This design was run with a modified .lib file in place of the original IHP SG13G2 PDK's. Gate delays, capacitances and power were changed (see the excerpt below), so these are not the results of the original IHP SG13G2. The PDK's .lef, .gds and wire RC files are unchanged.

===== config.mk =====
export PLATFORM = ihp-sg13g2
export DESIGN_NAME = pipe_ctrl_unit_flat
export DESIGN_NICKNAME = d
export VERILOG_FILES = /design/src/rtl/pipe_ctrl_pkg.sv /design/src/rtl/pipe_ctrl_if.sv /design/src/rtl/ctrl_decode.sv /design/src/rtl/pipe_ctrl_unit.sv /design/src/flat_wrapper.sv
export SDC_FILE = /design/constraint.sdc
export NUM_CORES = 1
export LEC_CHECK = 0
export ABC_CLOCK_PERIOD_IN_PS = 4600
export BUFFER_PORTS_ARGS = -buffer_cell sg13g2_buf_2
export CAP_MARGIN = 20
export CORE_MARGIN = 20
export CORE_UTILIZATION = 55
export DETAILED_ROUTE_END_ITERATION = 16
export LIB_FILES = /design/modified/sg13g2_stdcell_typ_1p20V_25C.lib
export PLACE_DENSITY = 0.81
export RECOVER_POWER = 100
export SYNTH_ARGS = -nofsm -noshare
export SYNTH_HDL_FRONTEND = slang
export SYNTH_SLANG_ARGS = --single-unit

===== constraint.sdc =====
create_clock -name clk -period 4.6 [get_ports clk]
set_clock_uncertainty 0.05 [all_clocks]
set_input_delay 0.69 -clock clk [delete_from_list [all_inputs] [get_ports clk]]
set_output_delay 0.69 -clock clk [all_outputs]
set_load 0.005 [all_outputs]

===== src/rtl/pipe_ctrl_pkg.sv =====
// Shared definitions for the pipelined control unit: opcodes, control-word layout
// and a helper that packs the named control fields into a word.
package pipe_ctrl_pkg;

  localparam int unsigned CTRL_W = 9;

  localparam logic [5:0] OP_R    = 6'b000000;
  localparam logic [5:0] OP_JUMP = 6'b000010;
  localparam logic [5:0] OP_JC   = 6'b000011;
  localparam logic [5:0] OP_JZ   = 6'b000100;
  localparam logic [5:0] OP_ADDI = 6'b001000;
  localparam logic [5:0] OP_MOVI = 6'b001001;
  localparam logic [5:0] OP_ANDI = 6'b001100;
  localparam logic [5:0] OP_ORI  = 6'b001101;
  localparam logic [5:0] OP_XORI = 6'b001110;
  localparam logic [5:0] OP_LW   = 6'b100011;
  localparam logic [5:0] OP_SW   = 6'b101011;

  localparam int unsigned CB_REGDST   = 8;
  localparam int unsigned CB_ALUSRC   = 7;
  localparam int unsigned CB_MEMTOREG = 6;
  localparam int unsigned CB_REGWRITE = 5;
  localparam int unsigned CB_MEMREAD  = 4;
  localparam int unsigned CB_MEMWRITE = 3;
  localparam int unsigned CB_BRANCH   = 2;
  localparam int unsigned CB_ALUOP    = 0;  // two bits wide, [1:0]

  typedef logic [CTRL_W-1:0] ctrl_t;

  localparam ctrl_t NOP_CTRL = '0;

  function automatic ctrl_t mk_ctrl(logic reg_dst, logic alu_src, logic mem_to_reg,
                                    logic reg_write, logic mem_read, logic mem_write,
                                    logic branch, logic [1:0] alu_op);
    ctrl_t c;
    c = NOP_CTRL;
    c[CB_REGDST]            = reg_dst;
    c[CB_ALUSRC]            = alu_src;
    c[CB_MEMTOREG]          = mem_to_reg;
    c[CB_REGWRITE]          = reg_write;
    c[CB_MEMREAD]           = mem_read;
    c[CB_MEMWRITE]          = mem_write;
    c[CB_BRANCH]            = branch;
    c[CB_ALUOP+1:CB_ALUOP]  = alu_op;
    return c;
  endfunction

endpackage


===== src/rtl/pipe_ctrl_if.sv =====
// ID-stage inputs and pipeline control outputs of the control unit, grouped as one bus.
interface pipe_ctrl_if
  import pipe_ctrl_pkg::*;
#(
  parameter int unsigned OPC_W = 6,
  parameter int unsigned REG_W = 5,
  parameter int unsigned CNT_W = 8
);
  logic             hold;
  logic             id_valid;
  logic [OPC_W-1:0] id_opcode;
  logic [REG_W-1:0] id_rs;
  logic [REG_W-1:0] id_rt;
  logic             ex_branch_taken;

  logic             pc_write_en;
  logic             if_id_flush;
  ctrl_t            ex_ctrl;
  ctrl_t            mem_ctrl;
  ctrl_t            wb_ctrl;
  logic             ex_valid;
  logic             mem_valid;
  logic             wb_valid;
  logic             illegal_op;
  logic [CNT_W-1:0] illegal_cnt;

  modport master (
    output hold, id_valid, id_opcode, id_rs, id_rt, ex_branch_taken,
    input  pc_write_en, if_id_flush, ex_ctrl, mem_ctrl, wb_ctrl,
           ex_valid, mem_valid, wb_valid, illegal_op, illegal_cnt
  );

  modport slave (
    input  hold, id_valid, id_opcode, id_rs, id_rt, ex_branch_taken,
    output pc_write_en, if_id_flush, ex_ctrl, mem_ctrl, wb_ctrl,
           ex_valid, mem_valid, wb_valid, illegal_op, illegal_cnt
  );

endinterface


===== src/rtl/ctrl_decode.sv =====
// Combinational opcode decoder: control word plus an illegal-opcode flag.
module ctrl_decode
  import pipe_ctrl_pkg::*;
#(
  parameter int unsigned OPC_W = 6
) (
  input  logic [OPC_W-1:0] opcode_i,
  output ctrl_t            ctrl_o,
  output logic             illegal_o
);

  always_comb begin
    ctrl_o    = NOP_CTRL;
    illegal_o = 1'b0;
    unique case (opcode_i)
      OPC_W'(OP_R):    ctrl_o = mk_ctrl(1'b1, 1'b0, 1'b0, 1'b1, 1'b0, 1'b0, 1'b0, 2'b10);
      OPC_W'(OP_ADDI),
      OPC_W'(OP_ANDI),
      OPC_W'(OP_ORI),
      OPC_W'(OP_XORI),
      OPC_W'(OP_MOVI): ctrl_o = mk_ctrl(1'b0, 1'b1, 1'b0, 1'b1, 1'b0, 1'b0, 1'b0, 2'b00);
      OPC_W'(OP_JUMP): ctrl_o = mk_ctrl(1'b0, 1'b0, 1'b0, 1'b0, 1'b0, 1'b0, 1'b1, 2'b11);
      OPC_W'(OP_JC),
      OPC_W'(OP_JZ):   ctrl_o = mk_ctrl(1'b0, 1'b0, 1'b0, 1'b0, 1'b0, 1'b0, 1'b1, 2'b00);
      OPC_W'(OP_LW):   ctrl_o = mk_ctrl(1'b0, 1'b1, 1'b1, 1'b1, 1'b1, 1'b0, 1'b0, 2'b00);
      OPC_W'(OP_SW):   ctrl_o = mk_ctrl(1'b0, 1'b1, 1'b0, 1'b0, 1'b0, 1'b1, 1'b0, 2'b00);
      default:         illegal_o = 1'b1;
    endcase
  end

endmodule


===== src/rtl/pipe_ctrl_unit.sv =====
// Pipelined control unit: decodes ID, carries the control word through EX/MEM/WB,
// inserts load-use bubbles, squashes on taken branches and counts illegal opcodes.
module pipe_ctrl_unit
  import pipe_ctrl_pkg::*;
#(
  parameter int unsigned OPC_W          = 6,
  parameter int unsigned REG_W          = 5,
  parameter int unsigned CNT_W          = 8,
  parameter int unsigned LOAD_USE_STALL = 1
) (
  input logic        clk,
  input logic        rst_n,
  pipe_ctrl_if.slave bus
);

  ctrl_t id_ctrl;
  logic  id_illegal;

  ctrl_decode #(
    .OPC_W (OPC_W)
  ) u_decode (
    .opcode_i  (bus.id_opcode),
    .ctrl_o    (id_ctrl),
    .illegal_o (id_illegal)
  );

  ctrl_t            ex_ctrl_q, ex_ctrl_d, mem_ctrl_q, mem_ctrl_d, wb_ctrl_q, wb_ctrl_d;
  logic             ex_valid_q, ex_valid_d, mem_valid_q, mem_valid_d, wb_valid_q, wb_valid_d;
  logic [REG_W-1:0] ex_rt_q, ex_rt_d;
  logic [CNT_W-1:0] illegal_cnt_q, illegal_cnt_d;

  logic load_use, flush, accept, illegal_acc;

  always_comb begin
    load_use = (LOAD_USE_STALL != 0) && ex_valid_q && ex_ctrl_q[CB_MEMREAD] && bus.id_valid &&
               ((ex_rt_q == bus.id_rs) || (ex_rt_q == bus.id_rt));
    flush       = bus.ex_branch_taken && !bus.hold;
    // Flush beats load_use: the dependent instruction is being squashed anyway.
    accept      = !bus.hold && !flush && !load_use;
    illegal_acc = accept && bus.id_valid && id_illegal;
  end

  always_comb begin
    ex_ctrl_d     = ex_ctrl_q;
    ex_valid_d    = ex_valid_q;
    ex_rt_d       = ex_rt_q;
    mem_ctrl_d    = mem_ctrl_q;
    mem_valid_d   = mem_valid_q;
    wb_ctrl_d     = wb_ctrl_q;
    wb_valid_d    = wb_valid_q;
    illegal_cnt_d = illegal_cnt_q;
    if (!bus.hold) begin
      mem_ctrl_d  = ex_ctrl_q;
      mem_valid_d = ex_valid_q;
      wb_ctrl_d   = mem_ctrl_q;
      wb_valid_d  = mem_valid_q;
      if (accept) begin
        ex_ctrl_d  = bus.id_valid ? id_ctrl : NOP_CTRL;
        ex_valid_d = bus.id_valid;
        ex_rt_d    = bus.id_rt;
      end else begin
        ex_ctrl_d  = NOP_CTRL;
        ex_valid_d = 1'b0;
      end
      if (illegal_acc && (illegal_cnt_q != {CNT_W{1'b1}})) begin
        illegal_cnt_d = illegal_cnt_q + CNT_W'(1);
      end
    end
  end

  always_ff @(posedge clk) begin
    if (!rst_n) begin
      ex_ctrl_q     <= NOP_CTRL;
      mem_ctrl_q    <= NOP_CTRL;
      wb_ctrl_q     <= NOP_CTRL;
      ex_valid_q    <= 1'b0;
      mem_valid_q   <= 1'b0;
      wb_valid_q    <= 1'b0;
      ex_rt_q       <= '0;
      illegal_cnt_q <= '0;
    end else begin
      ex_ctrl_q     <= ex_ctrl_d;
      mem_ctrl_q    <= mem_ctrl_d;
      wb_ctrl_q     <= wb_ctrl_d;
      ex_valid_q    <= ex_valid_d;
      mem_valid_q   <= mem_valid_d;
      wb_valid_q    <= wb_valid_d;
      ex_rt_q       <= ex_rt_d;
      illegal_cnt_q <= illegal_cnt_d;
    end
  end

  always_comb begin
    bus.pc_write_en = !rst_n || (!bus.hold && (flush || !load_use));
    bus.if_id_flush = rst_n && flush;
    bus.illegal_op  = rst_n && illegal_acc;
    bus.ex_ctrl     = ex_ctrl_q;
    bus.mem_ctrl    = mem_ctrl_q;
    bus.wb_ctrl     = wb_ctrl_q;
    bus.ex_valid    = ex_valid_q;
    bus.mem_valid   = mem_valid_q;
    bus.wb_valid    = wb_valid_q;
    bus.illegal_cnt = illegal_cnt_q;
  end

endmodule

===== src/flat_wrapper.sv =====
// flat-port wrapper written by rule: the top's interface ports become plain ports
module pipe_ctrl_unit_flat import pipe_ctrl_pkg::*;
#(
  parameter int unsigned OPC_W          = 6,
  parameter int unsigned REG_W          = 5,
  parameter int unsigned CNT_W          = 8,
  parameter int unsigned LOAD_USE_STALL = 1
)
  (clk, rst_n, bus_hold, bus_id_valid, bus_id_opcode, bus_id_rs, bus_id_rt, bus_ex_branch_taken, bus_pc_write_en, bus_if_id_flush, bus_ex_ctrl, bus_mem_ctrl, bus_wb_ctrl, bus_ex_valid, bus_mem_valid, bus_wb_valid, bus_illegal_op, bus_illegal_cnt);
  pipe_ctrl_if #(.OPC_W(OPC_W), .REG_W(REG_W), .CNT_W(CNT_W)) bus_i ();
  input logic clk;
  input logic rst_n;
  input wire logic [$bits(bus_i.hold)-1:0] bus_hold;
  input wire logic [$bits(bus_i.id_valid)-1:0] bus_id_valid;
  input wire logic [$bits(bus_i.id_opcode)-1:0] bus_id_opcode;
  input wire logic [$bits(bus_i.id_rs)-1:0] bus_id_rs;
  input wire logic [$bits(bus_i.id_rt)-1:0] bus_id_rt;
  input wire logic [$bits(bus_i.ex_branch_taken)-1:0] bus_ex_branch_taken;
  output wire logic [$bits(bus_i.pc_write_en)-1:0] bus_pc_write_en;
  output wire logic [$bits(bus_i.if_id_flush)-1:0] bus_if_id_flush;
  output wire logic [$bits(bus_i.ex_ctrl)-1:0] bus_ex_ctrl;
  output wire logic [$bits(bus_i.mem_ctrl)-1:0] bus_mem_ctrl;
  output wire logic [$bits(bus_i.wb_ctrl)-1:0] bus_wb_ctrl;
  output wire logic [$bits(bus_i.ex_valid)-1:0] bus_ex_valid;
  output wire logic [$bits(bus_i.mem_valid)-1:0] bus_mem_valid;
  output wire logic [$bits(bus_i.wb_valid)-1:0] bus_wb_valid;
  output wire logic [$bits(bus_i.illegal_op)-1:0] bus_illegal_op;
  output wire logic [$bits(bus_i.illegal_cnt)-1:0] bus_illegal_cnt;
  assign bus_i.hold = bus_hold;
  assign bus_i.id_valid = bus_id_valid;
  assign bus_i.id_opcode = bus_id_opcode;
  assign bus_i.id_rs = bus_id_rs;
  assign bus_i.id_rt = bus_id_rt;
  assign bus_i.ex_branch_taken = bus_ex_branch_taken;
  assign bus_pc_write_en = bus_i.pc_write_en;
  assign bus_if_id_flush = bus_i.if_id_flush;
  assign bus_ex_ctrl = bus_i.ex_ctrl;
  assign bus_mem_ctrl = bus_i.mem_ctrl;
  assign bus_wb_ctrl = bus_i.wb_ctrl;
  assign bus_ex_valid = bus_i.ex_valid;
  assign bus_mem_valid = bus_i.mem_valid;
  assign bus_wb_valid = bus_i.wb_valid;
  assign bus_illegal_op = bus_i.illegal_op;
  assign bus_illegal_cnt = bus_i.illegal_cnt;
  pipe_ctrl_unit #(.OPC_W(OPC_W), .REG_W(REG_W), .CNT_W(CNT_W), .LOAD_USE_STALL(LOAD_USE_STALL)) u_core (.clk(clk), .rst_n(rst_n), .bus(bus_i));
endmodule

===== ihp-sg13g2_excerpts/config.mk =====
# Excerpt of ihp-sg13g2/config.mk
# The design's config.mk overrides what is set with ?=.
export DONT_USE_CELLS += \
sg13g2_lgcp_1 \
sg13g2_sighold \
sg13g2_slgcp_1 \
sg13g2_dfrbp_2
export CORE_MARGIN ?= 17.5
export PLACE_DENSITY ?= 0.65
export MIN_ROUTING_LAYER    ?= Metal2
export MAX_ROUTING_LAYER    ?= Metal5

===== ihp-sg13g2_excerpts/tech.lef =====
# Excerpt of ihp-sg13g2/lef/sg13g2_tech.lef
LAYER Metal1
  TYPE ROUTING ;
  DIRECTION HORIZONTAL ;
  PITCH 0.42 ;
  WIDTH 0.16 ;
END Metal1
LAYER Metal2
  TYPE ROUTING ;
  DIRECTION VERTICAL ;
  PITCH 0.48 ;
  WIDTH 0.20 ;
END Metal2
LAYER Metal3
  TYPE ROUTING ;
  DIRECTION HORIZONTAL ;
  PITCH 0.42 ;
  WIDTH 0.20 ;
END Metal3
LAYER Metal4
  TYPE ROUTING ;
  DIRECTION VERTICAL ;
  PITCH 0.48 ;
  WIDTH 0.20 ;
END Metal4
LAYER Metal5
  TYPE ROUTING ;
  DIRECTION HORIZONTAL ;
  PITCH 0.42 ;
  WIDTH 0.20 ;
END Metal5
# Excerpt of ihp-sg13g2/lef/sg13g2_stdcell.lef
SITE CoreSite
  CLASS CORE ;
  SIZE 0.48 BY 3.78 ;
END CoreSite

===== ihp-sg13g2_excerpts/setRC.tcl =====
# Excerpt of ihp-sg13g2/setRC.tcl
# Resistance in kohm and capacitance in pF, per um of wire. Final timing uses extracted values instead.
set_layer_rc -layer Metal2 -resistance 2.53519E-03 -capacitance 1.69121E-04
set_layer_rc -layer Metal3 -resistance 1.54329E-03 -capacitance 1.82832E-04
set_layer_rc -layer Metal4 -resistance 6.31424E-04 -capacitance 1.66454E-04
set_layer_rc -layer Metal5 -resistance 6.84051E-04 -capacitance 8.57431E-05
set_wire_rc -signal -resistance 2.07259E-03 -capacitance 1.73072E-04
set_wire_rc -clock -resistance 2.48603E-03 -capacitance 1.44812E-04

===== ihp-sg13g2_excerpts/modified/cells.lib =====
/* modified .lib: these are not the original PDK's values */
/* An excerpt, not the whole library; the values are the modified ones that the flow read. It holds,
   for a selection of cell families, the type with the most instances after synthesis of the first
   run. Some cells of the worst setup path after layout of the first run are included. Some of that
   path's arcs have their delay table, with only the index points near the path's slews and loads.
   Of an arc's conditions, only those that set its delay on the path are kept. Further tables are
   examples, with their first few index points only. Other cells, attributes and tables are omitted.
   */
/* /design/modified/sg13g2_stdcell_typ_1p20V_25C.lib (modified) */
library (sg13g2_stdcell_typ_1p20V_25C) {
  delay_model : table_lookup;
  capacitive_load_unit (1,pf);
  leakage_power_unit : "1pW";
  time_unit : "1ns";
  voltage_unit : "1V";
  nom_voltage : 1.2;
  power_lut_template (POWER_7x7ds1) {
    variable_1 : input_transition_time;
    variable_2 : total_output_net_capacitance;
  }
  lu_table_template (TIMING_DELAY_7x7ds1) {
    variable_1 : input_net_transition;
    variable_2 : total_output_net_capacitance;
  }
  power_lut_template (passive_POWER_7x1ds1) {
    variable_1 : input_transition_time;
  }
  cell (sg13g2_a21oi_1) {
    area : 9.072;
    cell_leakage_power : 143.096;
    pin (Y) {
      direction : "output";
      function : "!((A1*A2)+B1)";
      internal_power () {
        related_pin : "B1";
        rise_power (POWER_7x7ds1) {
          index_1 ("0.0186, 0.0966, 0.174");
          index_2 ("0.001, 0.0234");
          values ( \
            "0.00328512, 0.00394057", \
            "0.00319805, 0.00357601", \
            "0.00342363, 0.00346388" \
          );
        }
      }
    }
    pin (A1) {
      direction : "input";
      capacitance : 0.00286322;
    }
    pin (A2) {
      direction : "input";
      capacitance : 0.00289702;
    }
    pin (B1) {
      direction : "input";
      capacitance : 0.00273438;
    }
  }
  cell (sg13g2_a221oi_1) {
    area : 14.5152;
    pin (Y) {
      direction : "output";
      function : "!((A1*A2)+(B1*B2)+C1)";
      timing () {
        related_pin : "B2";
        timing_sense : negative_unate;
        timing_type : combinational;
        when : "(A1 * !A2 * B1 * !C1)";
        cell_fall (TIMING_DELAY_7x7ds1) {
          index_1 ("0.174, 0.3294, 0.6408, 1.263");
          index_2 ("0.0234, 0.039");
          values ( \
            "0.195401, 0.256672", \
            "0.244547, 0.31282", \
            "0.322128, 0.404834", \
            "0.436687, 0.543896" \
          );
        }
      }
    }
    pin (A1) {
      direction : "input";
      capacitance : 0.00281822;
    }
    pin (A2) {
      direction : "input";
      capacitance : 0.00285235;
    }
    pin (B1) {
      direction : "input";
      capacitance : 0.0027783;
    }
    pin (B2) {
      direction : "input";
      capacitance : 0.00286956;
    }
    pin (C1) {
      direction : "input";
      capacitance : 0.0027131;
    }
  }
  cell (sg13g2_and2_1) {
    area : 9.072;
    cell_leakage_power : 112.84;
    pin (X) {
      direction : "output";
      function : "(A*B)";
      timing () {
        related_pin : "B";
        timing_sense : positive_unate;
        timing_type : combinational;
        cell_fall (TIMING_DELAY_7x7ds1) {
          index_1 ("0.0186, 0.0966");
          index_2 ("0.001, 0.0234");
          values ( \
            "0.0669748, 0.128582", \
            "0.106129, 0.168969" \
          );
        }
      }
    }
    pin (A) {
      direction : "input";
      capacitance : 0.00305107;
    }
    pin (B) {
      direction : "input";
      capacitance : 0.00304334;
    }
  }
  cell (sg13g2_buf_1) {
    area : 7.2576;
    cell_leakage_power : 99.2853;
    pin (X) {
      direction : "output";
      function : "A";
      timing () {
        related_pin : "A";
        timing_sense : positive_unate;
        timing_type : combinational;
        cell_fall (TIMING_DELAY_7x7ds1) {
          index_1 ("0.0186, 0.0966");
          index_2 ("0.001, 0.0234");
          values ( \
            "0.0732506, 0.149968", \
            "0.118819, 0.197569" \
          );
        }
      }
    }
    pin (A) {
      direction : "input";
      capacitance : 0.00203705;
    }
  }
  cell (sg13g2_dfrbpq_1) {
    area : 48.9888;
    cell_leakage_power : 408.413;
    pin (Q) {
      direction : "output";
      function : "IQ";
      timing () {
        related_pin : "CLK";
        timing_sense : non_unate;
        timing_type : rising_edge;
        cell_rise (TIMING_DELAY_7x7ds1) {
          index_1 ("0.0186, 0.0966");
          index_2 ("0.001, 0.0234, 0.039");
          values ( \
            "0.153186, 0.217125, 0.259575", \
            "0.190005, 0.254508, 0.297071" \
          );
        }
      }
    }
    pin (CLK) {
      direction : "input";
      capacitance : 0.00271429;
      internal_power () {
        rise_power (passive_POWER_7x1ds1) {
          index_1 ("0.0186, 0.0966, 0.174");
          values ( \
            "0.0218727, 0.0211078, 0.0211601" \
          );
        }
      }
    }
    pin (D) {
      direction : "input";
      capacitance : 0.00139123;
    }
    pin (RESET_B) {
      direction : "input";
      capacitance : 0.00498493;
    }
    ff (IQ,IQN) {
      clear : "RESET_B'";
      clocked_on : "CLK";
      next_state : "D";
    }
  }
  cell (sg13g2_inv_1) {
    area : 5.4432;
    cell_leakage_power : 86.3144;
    pin (Y) {
      direction : "output";
      function : "!(A)";
      timing () {
        related_pin : "A";
        timing_sense : negative_unate;
        timing_type : combinational;
        cell_rise (TIMING_DELAY_7x7ds1) {
          index_1 ("0.0186, 0.0966");
          index_2 ("0.001, 0.0234");
          values ( \
            "0.0285849, 0.118007", \
            "0.0553684, 0.177057" \
          );
        }
      }
    }
    pin (A) {
      direction : "input";
      capacitance : 0.00384238;
    }
  }
  cell (sg13g2_mux2_1) {
    area : 18.144;
    cell_leakage_power : 192.144;
    pin (X) {
      direction : "output";
      function : "(!S*A0)+(S*A1)";
      timing () {
        related_pin : "A0";
        timing_sense : positive_unate;
        timing_type : combinational;
        cell_rise (TIMING_DELAY_7x7ds1) {
          index_1 ("0.0186, 0.0966, 0.174");
          index_2 ("0.001, 0.0234");
          values ( \
            "0.119754, 0.2268", \
            "0.173586, 0.281136", \
            "0.210218, 0.319122" \
          );
        }
      }
    }
    pin (A0) {
      direction : "input";
      capacitance : 0.00316983;
    }
    pin (A1) {
      direction : "input";
      capacitance : 0.00328846;
    }
    pin (S) {
      direction : "input";
      capacitance : 0.00575735;
    }
  }
  cell (sg13g2_nand2b_1) {
    area : 9.072;
    cell_leakage_power : 135.049;
    pin (Y) {
      direction : "output";
      function : "!(!A_N*B)";
      internal_power () {
        related_pin : "B";
        rise_power (POWER_7x7ds1) {
          index_1 ("0.0186, 0.0966");
          index_2 ("0.001, 0.0234");
          values ( \
            "0.00387045, 0.00416052", \
            "0.00359638, 0.00391064" \
          );
        }
      }
    }
    pin (A_N) {
      direction : "input";
      capacitance : 0.0029821;
    }
    pin (B) {
      direction : "input";
      capacitance : 0.00402374;
    }
  }
  cell (sg13g2_nand3_1) {
    area : 9.072;
    pin (Y) {
      direction : "output";
      function : "!(A*B*C)";
      timing () {
        related_pin : "C";
        timing_sense : negative_unate;
        timing_type : combinational;
        cell_fall (TIMING_DELAY_7x7ds1) {
          index_1 ("0.0186, 0.0966, 0.174");
          index_2 ("0.001, 0.0234");
          values ( \
            "0.0834406, 0.281069", \
            "0.121024, 0.326694", \
            "0.145838, 0.365267" \
          );
        }
      }
    }
    pin (A) {
      direction : "input";
      capacitance : 0.00383009;
    }
    pin (B) {
      direction : "input";
      capacitance : 0.00400262;
    }
    pin (C) {
      direction : "input";
      capacitance : 0.0039623;
    }
  }
  cell (sg13g2_nor2_1) {
    area : 7.2576;
    cell_leakage_power : 65.5096;
    pin (Y) {
      direction : "output";
      function : "!(A+B)";
    }
    pin (A) {
      direction : "input";
      capacitance : 0.00273661;
    }
    pin (B) {
      direction : "input";
      capacitance : 0.00262715;
    }
  }
  cell (sg13g2_nor4_1) {
    area : 10.8864;
    pin (Y) {
      direction : "output";
      function : "!(A+B+C+D)";
      timing () {
        related_pin : "A";
        timing_sense : negative_unate;
        timing_type : combinational;
        cell_rise (TIMING_DELAY_7x7ds1) {
          index_1 ("0.0966, 0.174");
          index_2 ("0.001, 0.0234, 0.039");
          values ( \
            "0.214565, 0.621183, 0.900608", \
            "0.240178, 0.650533, 0.930511" \
          );
        }
      }
    }
    pin (A) {
      direction : "input";
      capacitance : 0.00268807;
    }
    pin (B) {
      direction : "input";
      capacitance : 0.0027027;
    }
    pin (C) {
      direction : "input";
      capacitance : 0.0026751;
    }
    pin (D) {
      direction : "input";
      capacitance : 0.00254933;
    }
  }
  cell (sg13g2_o21ai_1) {
    area : 9.072;
    cell_leakage_power : 101.312;
    pin (Y) {
      direction : "output";
      function : "!((A1+A2)*B1)";
      timing () {
        related_pin : "A1";
        timing_sense : negative_unate;
        timing_type : combinational;
        cell_rise (TIMING_DELAY_7x7ds1) {
          index_1 ("0.0186, 0.0966");
          index_2 ("0.001, 0.0234, 0.039");
          values ( \
            "0.0695152, 0.232572, 0.344223", \
            "0.0991622, 0.266273, 0.378219" \
          );
        }
      }
    }
    pin (A1) {
      direction : "input";
      capacitance : 0.00461902;
    }
    pin (A2) {
      direction : "input";
      capacitance : 0.00457662;
    }
    pin (B1) {
      direction : "input";
      capacitance : 0.00439719;
    }
  }
  cell (sg13g2_or2_1) {
    area : 9.072;
    cell_leakage_power : 156.257;
    pin (X) {
      direction : "output";
      function : "(A+B)";
      timing () {
        related_pin : "A";
        timing_sense : positive_unate;
        timing_type : combinational;
        cell_rise (TIMING_DELAY_7x7ds1) {
          index_1 ("0.0186, 0.0966");
          index_2 ("0.001, 0.0234");
          values ( \
            "0.0789134, 0.171277", \
            "0.130943, 0.224039" \
          );
        }
      }
    }
    pin (A) {
      direction : "input";
      capacitance : 0.00271563;
    }
    pin (B) {
      direction : "input";
      capacitance : 0.00252683;
    }
  }
  cell (sg13g2_tiehi) {
    area : 7.2576;
    cell_leakage_power : 42.3883;
    pin (L_HI) {
      direction : "output";
      function : "1";
    }
  }
  cell (sg13g2_xor2_1) {
    area : 14.5152;
    cell_leakage_power : 136.765;
    pin (X) {
      direction : "output";
      function : "(A^B)";
      timing () {
        related_pin : "A";
        timing_sense : non_unate;
        timing_type : combinational;
        cell_rise (TIMING_DELAY_7x7ds1) {
          index_1 ("0.0186, 0.0966, 0.174");
          index_2 ("0.001, 0.0234");
          values ( \
            "0.0769313, 0.249774", \
            "0.114415, 0.293135", \
            "0.137354, 0.329635" \
          );
        }
      }
    }
    pin (A) {
      direction : "input";
      capacitance : 0.0075263;
    }
    pin (B) {
      direction : "input";
      capacitance : 0.00672765;
    }
  }
}

# results with the modified .lib
# [The excerpt's cells in the synthesized netlist of the first run]
[synth_cells_by_type] lib_cell="dfrbpq_1" n=40 area_um2=1959.6
[synth_cells_by_type] lib_cell="nand2b_1" n=29 area_um2=263.1
[synth_cells_by_type] lib_cell="a21oi_1" n=27 area_um2=244.9
[synth_cells_by_type] lib_cell="nor2_1" n=14 area_um2=101.6
[synth_cells_by_type] lib_cell="buf_1" n=13 area_um2=94.3
[synth_cells_by_type] lib_cell="nand3_1" n=12 area_um2=108.9
[synth_cells_by_type] lib_cell="xor2_1" n=10 area_um2=145.2
[synth_cells_by_type] lib_cell="and2_1" n=9 area_um2=81.6
[synth_cells_by_type] lib_cell="o21ai_1" n=8 area_um2=72.6
[synth_cells_by_type] lib_cell="inv_1" n=8 area_um2=43.5
[synth_cells_by_type] lib_cell="mux2_1" n=5 area_um2=90.7
[synth_cells_by_type] lib_cell="a221oi_1" n=5 area_um2=72.6
[synth_cells_by_type] lib_cell="or2_1" n=4 area_um2=36.3
[synth_cells_by_type] lib_cell="nor4_1" n=3 area_um2=32.7
[synth_cells_by_type] lib_cell="tiehi" n=1 area_um2=7.3
[synth_cells_by_type] lib_cell="other types (9)" n=56 area_um2=556.9
[synth_cells_by_type] lib_cell="total" n=244 area_um2=3911.7

# [Slew, load and delay along the final worst setup path of the first run]
# Extracted parasitics: loads include the wires, and delays are computed at the effective capacitance, not at the whole load.
[layout_launch] path_kind="input -> output" input_arrival_ns=0.6900
[layout_path_arcs] lib_cell="buf_1" pins="A to X" edges="rise to rise" input_wire_delay_ns=0.0000 in_slew_ns=0.0000 fanout=6 load_pF=0.0285 cell_delay_ns=0.1686
[layout_path_arcs] lib_cell="nand3_1" pins="C to Y" edges="rise to fall" input_wire_delay_ns=0.0003 in_slew_ns=0.1693 fanout=2 load_pF=0.0076 cell_delay_ns=0.2092
[layout_path_arcs] lib_cell="nor4_1" pins="A to Y" edges="fall to rise" input_wire_delay_ns=0.0000 in_slew_ns=0.1394 fanout=2 load_pF=0.0096 cell_delay_ns=0.3849
[layout_path_arcs] lib_cell="a221oi_1" pins="B2 to Y" edges="rise to fall" input_wire_delay_ns=0.0001 in_slew_ns=0.3386 fanout=7 load_pF=0.0262 cell_delay_ns=0.2591
[layout_path_arcs] lib_cell="and2_1" pins="A to X" edges="fall to fall" input_wire_delay_ns=0.0002 in_slew_ns=0.1967 fanout=4 load_pF=0.0172 cell_delay_ns=0.1722
[layout_path_arcs] lib_cell="and2_1" pins="B to X" edges="fall to fall" input_wire_delay_ns=0.0002 in_slew_ns=0.0711 fanout=1 load_pF=0.0027 cell_delay_ns=0.0982
[layout_path_arcs] lib_cell="buf_1" pins="A to X" edges="fall to fall" input_wire_delay_ns=0.0000 in_slew_ns=0.0283 fanout=1 load_pF=0.0080 cell_delay_ns=0.1029
[layout_capture] t_arrival_ns=2.0862 required_ns=3.8600 setup_slack_ns=1.7738

# results with the modified .lib
==> results of run 1 <==
power breakdown:
group | internal (W) | switching [W]
clock | 0.0000812 | 0.0000740
sequential | 0.000933 | 0.00000268
combinational | 0.0000269 | 0.0000270
total | 0.00104 | 0.000104
through the flow:
step                utilization [%]  hold WS [ps]  instances
finish                         70.7           263        351
global route                   70.7           294        351
CTS                            72.0           270        351
detailed placement             70.0           254        342
global placement               70.0           251        342
floorplan                         -           244        283
synthesized netlist by cell type, types with 6 or more instances:
library cell | n | area (um2)
dfrbpq_1 | 40 | 1960
nand2_1 | 29 | 210
nand2b_1 | 29 | 263
a21oi_1 | 27 | 245
nor2_1 | 14 | 102
buf_1 | 13 | 94.3
nand3_1 | 12 | 109
xor2_1 | 10 | 145
and2_1 | 9 | 81.6
inv_1 | 8 | 43.5
nor3_1 | 8 | 72.6
o21ai_1 | 8 | 72.6
nand4_1 | 6 | 65.3
final cells by class:
class,count,share of cell area [%]
Multi-Input combinational cell,176,35.8
Sequential cell,40,41.6
Inverter,9,1.08
Clock buffer,9,2.77
Timing Repair Buffer,77,12.6
Tie cell,40,6.16
worst max-delay path: cells and delay by family:
| kind | cells | cell delay (ps) |
|---|---|---|
| simple gates | 4 | 860 |
| compound gates | 1 | 260 |
| buf+inv | 2 | 270 |
per-layer routing:
metal / global-route usage [%] / vias up / part of all wire, %
Metal5: 0 / - / 0
Metal4: 0 / 0 / 2.2
Metal3: 10.3 / 27 / 42
Metal2: 18.2 / 822 / 55
Metal1: - / 1029 / -
worst min-delay path by stage:
| stage | to | slack (ps) | cells past startpoint |
|---|---|---|---|
| after floorplan | u_core.bus.wb_ctrl[5] | 240 | 2 |
| after global routing | u_core.bus.wb_ctrl[3] | 290 | 2 |
| after global placement | u_core.bus.wb_ctrl[5] | 250 | 2 |
| after detailed placement | u_core.bus.wb_ctrl[5] | 250 | 2 |
| after CTS | u_core.bus.wb_ctrl[5] | 270 | 2 |
| final | u_core.bus.wb_ctrl[5] | 260 | 2 |
registers in the layout (all words and copies together) (netlist names):
register                cells
u_core.bus.ex_valid         1
u_core.bus.mem_ctrl         8
u_core.bus.ex_ctrl          8
u_core.bus.wb_valid         1
u_core.bus.mem_valid        1
u_core.bus.wb_ctrl          8
u_core.ex_rt_q              5
u_core.bus.illegal_cnt      8
cell families after synthesis:
group | synth area share (%)
buffers and inverters | 6.26
flip-flops | 50.1
XOR/XNOR | 3.71
other | 0.186
AO/OA/AOI/OAI | 10.8
multiplexers | 2.32
AND/OR/NAND/NOR | 26.6
==> metrics.md, run 1 <==
| Metric | Value |
|---|---|
| Status | complete, no violations |
| WP data arrival | 2090 ps |
| CTS tree | built |
| Filler cells | 338 |
| Synth Flop Type | dfrbpq_1 |
| I/O Pins | 62 |
| Final Cell Area | 4710 um2 |
| CP max-delay cell | nor4_1 |
| Detail Route Antenna Nets | 0 |
| Reg clk slew, reported paths | 50 ps |
| Vias in the first global route | 1937 |
| Post-CTS setup buffer count | 0 |
| Crit path cell chain | buf_1 -> nand3_1 -> nor4_1 -> a221oi_1 -> and2_1 -> and2_1 -> buf_1 |
| # rows | 21 |
| DR iter-0 viols | 101 |
| Mapped Area | 3910 um2 |
| Max-fanout violation count | 0 |
| Pin count of the biggest net entering global routing | 9 |
| Hold buffer count at cts | 0 |
| Nets | 374 |
| Post-layout minimum cycle time | 2830 ps |
| Post-synthesis cell type count | 24 |
| Metal2 WL | 4100 um |
| Clk buf depth | 2 |
| GRT Residual Overflow | 0 |
| Worst Reg2Reg Path Length in Cells | 6 |
| Final Hold Vio Count | 0 |
| Setup TNS | 0 ps |
| Fraction of layout cells with a size suffix above 1 | 8.26% |
| CP Launch Point | bus_id_valid |
| Final setup vio count | 0 |
| DR WL Metal3 | 3120 um |
| Routed WL | 7380 um |
| Synth-to-Final Area Change | 20.5% |
| Critical path data required time | 3860 ps |
| Synth warn | 1 |
| First-pass DRT Iterations | 4 |
| Synthesized area per cell | 16.0 um2 |
| Flops & latches, synth | 40 |
| Commonest non-fill, non-tap cell in the layout | buf_1 |
| # DRC | 0 |
| Port buffer count | 61 |
| Placed inst area | 4670 um2 |
| Critical R2R Capture | u_core.bus.illegal_cnt[1] |
| Initial antenna violation count | 0 |
| Setup crit end kind | output pin |
| First-pass GRT wire length | 11800 um |
| Placer Congestion | 0.502 |
| WL Metal4 | 166 um |
| Final WS setup | 1770 ps |
| Post-CTS Resized | 0 |
| Hold Path Origin | u_core.bus.wb_ctrl[5] |
| Die W | 124 um |
| Crit-path max FO | 7 |
| FMAX | 0.354 GHz |
| Area of the multi-input gates | 1690 um2 |
| Reg2reg start | u_core.bus.ex_ctrl[6] |
| Period utilization | 61.4% |
| Worst reg2reg setup slack | 2610 ps |
| Worst slew margin | 85.8% |
| Via count | 1878 |
| Tapcells | 0 |
| Clock Sink Count | 40 |
| CP Capture Point | bus_illegal_op |
| HPWL Detailed | 5980 um |
| Drt via density | 5.35 |
| Avg WL per Cell | 21.0 um |
| Initial Util | 58.7% |
| CORE AREA | 6670 um2 |
| Register area share after synthesis | 50.1% |
| Total GRT Usage | 6.88% |
| P_leak | 110 nW |
| MaxCap Viol Count | 0 |
| WS Path Type | primary input to output pin |
| Hold/Removal Path Class | register to register |
| Register area | 1960 um2 |
| Crit start category | primary input |
| Max stage delay on crit path | 380 ps |
| Die area | 15500 um2 |
| RSZ-0062 raised after global routing | false |
| CTS HTree Levels | 3 |
| Maximum vdd drop | 1.74 mV |
| Die height | 124 um |
| Pwr dens | 243 nW/um2 |
| Fin. max-slew vios | 0 |
| Root buf cell | buf_4 |
| Diodes inserted | 0 |
| Most frequent cells in the layout | 59 x buf_1, 40 x dfrbpq_1, 40 x tiehi, 29 x nand2b_1, 29 x nand2_1 |
| Post-Synthesis Cells | 244 |
| Dpl ws | 1940 ps |
| Worst Tran Pin Value | 355 ps |
| Clock buffer count from CTS | 9 |
| Total power | 0.00115 W |
| Clock latency on the worst-skew pair | 320 ps |
(Power assumes the default switching activity.)
==> inputs of run 2 (changes only) <==
Settings changed: ABC_CLOCK_PERIOD_IN_PS 4600 to 2400, CORE_UTILIZATION 55 to 48, PLACE_DENSITY 0.81 to 0.74.
Clock period 4.6 ns to 2.4 ns, I/O delays scaled along.
# results with the modified .lib
==> run 2 against run 1 <==
Effect of this change:
- global-route usage shrank 0.57 points
- via count grew 1.5%
- hold slack lost 49 ps
- non-clock buffer count grew 1
- cell area grew 0.46%
- clock power grew 90%
- critical path depth shrank 1
- sequential share of layout area shrank 0.19 points
- wire length grew 3.2%
==> metrics.md, run 2 (synthesis gave the netlist of run 1 again) <==
| Metric | Value |
|---|---|
| First-pass GRT wire length | 11900 um |
| First-pass DRT Iterations | 4 |
| Routed WL | 7620 um |
| Status | complete, no violations |
| Setup crit end kind | output pin |
| Initial antenna violation count | 0 |
| Placed inst area | 4680 um2 |
| GRT Residual Overflow | 0 |
| Diodes inserted | 0 |
| RSZ-0062 raised after global routing | false |
| WS Path Type | register to output pin |
| FMAX | 0.465 GHz |
| Fin. max-slew vios | 0 |
| CTS HTree Levels | 3 |
| Commonest non-fill, non-tap cell in the layout | buf_1 |
| Drt via density | 5.42 |
| Die W | 130 um |
| HPWL Detailed | 6170 um |
| Cell Count, Final, Fillers Out | 352 |
| MaxCap Viol Count | 0 |
| DR iter-0 viols | 111 |
| Crit start category | register |
| Pwr dens | 463 nW/um2 |
| Post-CTS setup buffer count | 0 |
| Reg clk slew, reported paths | 60 ps |
| Area of the multi-input gates | 1700 um2 |
| Via count | 1907 |
| Root buf cell | buf_4 |
| Placed Cells | 343 |
| Final setup vio count | 0 |
| Register area | 1960 um2 |
| Maximum vdd drop | 3.48 mV |
| Post-CTS Resized | 0 |
| Final Cell Area | 4730 um2 |
| # rows | 23 |
| WP data arrival | 1740 ps |
| Crit-path max FO | 7 |
| Vias in the first global route | 1933 |
| Post-layout minimum cycle time | 2150 ps |
| Synth-to-Final Area Change | 21.0% |
| Filler cells | 450 |
| Port buffer count | 61 |
| Clock latency on the worst-skew pair | 330 ps |
| Critical path data required time | 1990 ps |
| Clock buffer count from CTS | 9 |
| Max-fanout violation count | 0 |
| Hold buffer count at cts | 0 |
| CTS tree | built |
| Initial Util | 50.1% |
| Period utilization | 89.7% |
| # DRC | 0 |
| Die height | 130 um |
| Die area | 17000 um2 |
| Placer Congestion | 0.521 |
| Worst slew margin | 82.3% |
| Final Hold Vio Count | 0 |
| Detail Route Antenna Nets | 0 |
| Fraction of layout cells with a size suffix above 1 | 9.09% |
| P_leak | 158 nW |
| Avg WL per Cell | 21.6 um |
| Pin count of the biggest net entering global routing | 9 |
| Total GRT Usage | 6.31% |
| Clock Sink Count | 40 |
| Tapcells | 0 |
| CORE AREA | 7800 um2 |
| Clk buf depth | 2 |
| Hold/Removal Path Class | primary input to register |
| I/O Pins | 62 |
| Nets | 375 |
| Setup TNS | 0 ps |
| Most frequent cells in the layout | 58 x buf_1, 40 x dfrbpq_1, 40 x tiehi, 29 x nand2b_1, 29 x nand2_1 |
| Worst Tran Pin Value | 444 ps |
## run 2: final cells by class
class / instances / area share [%]
Sequential cell: 40 / 41.4
Multi-Input combinational cell: 176 / 35.9
Timing Repair Buffer: 78 / 12.7
Tie cell: 40 / 6.13
Clock buffer: 9 / 2.76
Inverter: 9 / 1.07
## run 2: path summary, 6_finish.rpt
| kind | slack (ps) | cells after the start | start | to |
|---|---|---|---|---|
| setup / recovery | 250 | 6 | u_core.bus.ex_ctrl[6] | bus_illegal_op |
| hold / removal | 210 | 3 | bus_id_rt[4] | u_core.ex_rt_q[4] |
| hold reg to reg | 270 | 2 | u_core.bus.wb_ctrl[8] | u_core.bus.wb_ctrl[8] |
| setup reg to reg | 420 | 7 | u_core.bus.ex_ctrl[6] | u_core.ex_rt_q[2] |
## run 2: where the power goes
group          internal, W  switching (W)  total [W]
combinational    0.0000522      0.0000527   0.000105
sequential         0.00179     0.00000502    0.00179
clock             0.000156       0.000139   0.000294
## run 2: stage by stage
step,worst slack [ps],hold slack [ps],total power (W),util (%)
2_1_floorplan,645,244,0.00190,-
3_3_place_gp,302,244,0.00193,59.9
3_5_place_dp,204,259,0.00193,59.9
4_1_cts,232,202,0.00220,61.6
5_1_grt,107,185,0.00224,60.7
6_report,248,213,0.00219,60.7
## run 2: critical path, stage by stage (launching register included)
cell,delay [ps]
dfrbpq_1,260
nand3_1,220
nor4_2,310
a221oi_1,240
and2_1,180
and2_1,100
buf_1,110
## run 2: per-layer routing
metal,up-vias,wire [um],track usage (%)
Metal1,1030,-,-
Metal5,-,0,0
Metal2,849,4470,17.7
Metal4,0,147,0
Metal3,28,3000,8.72
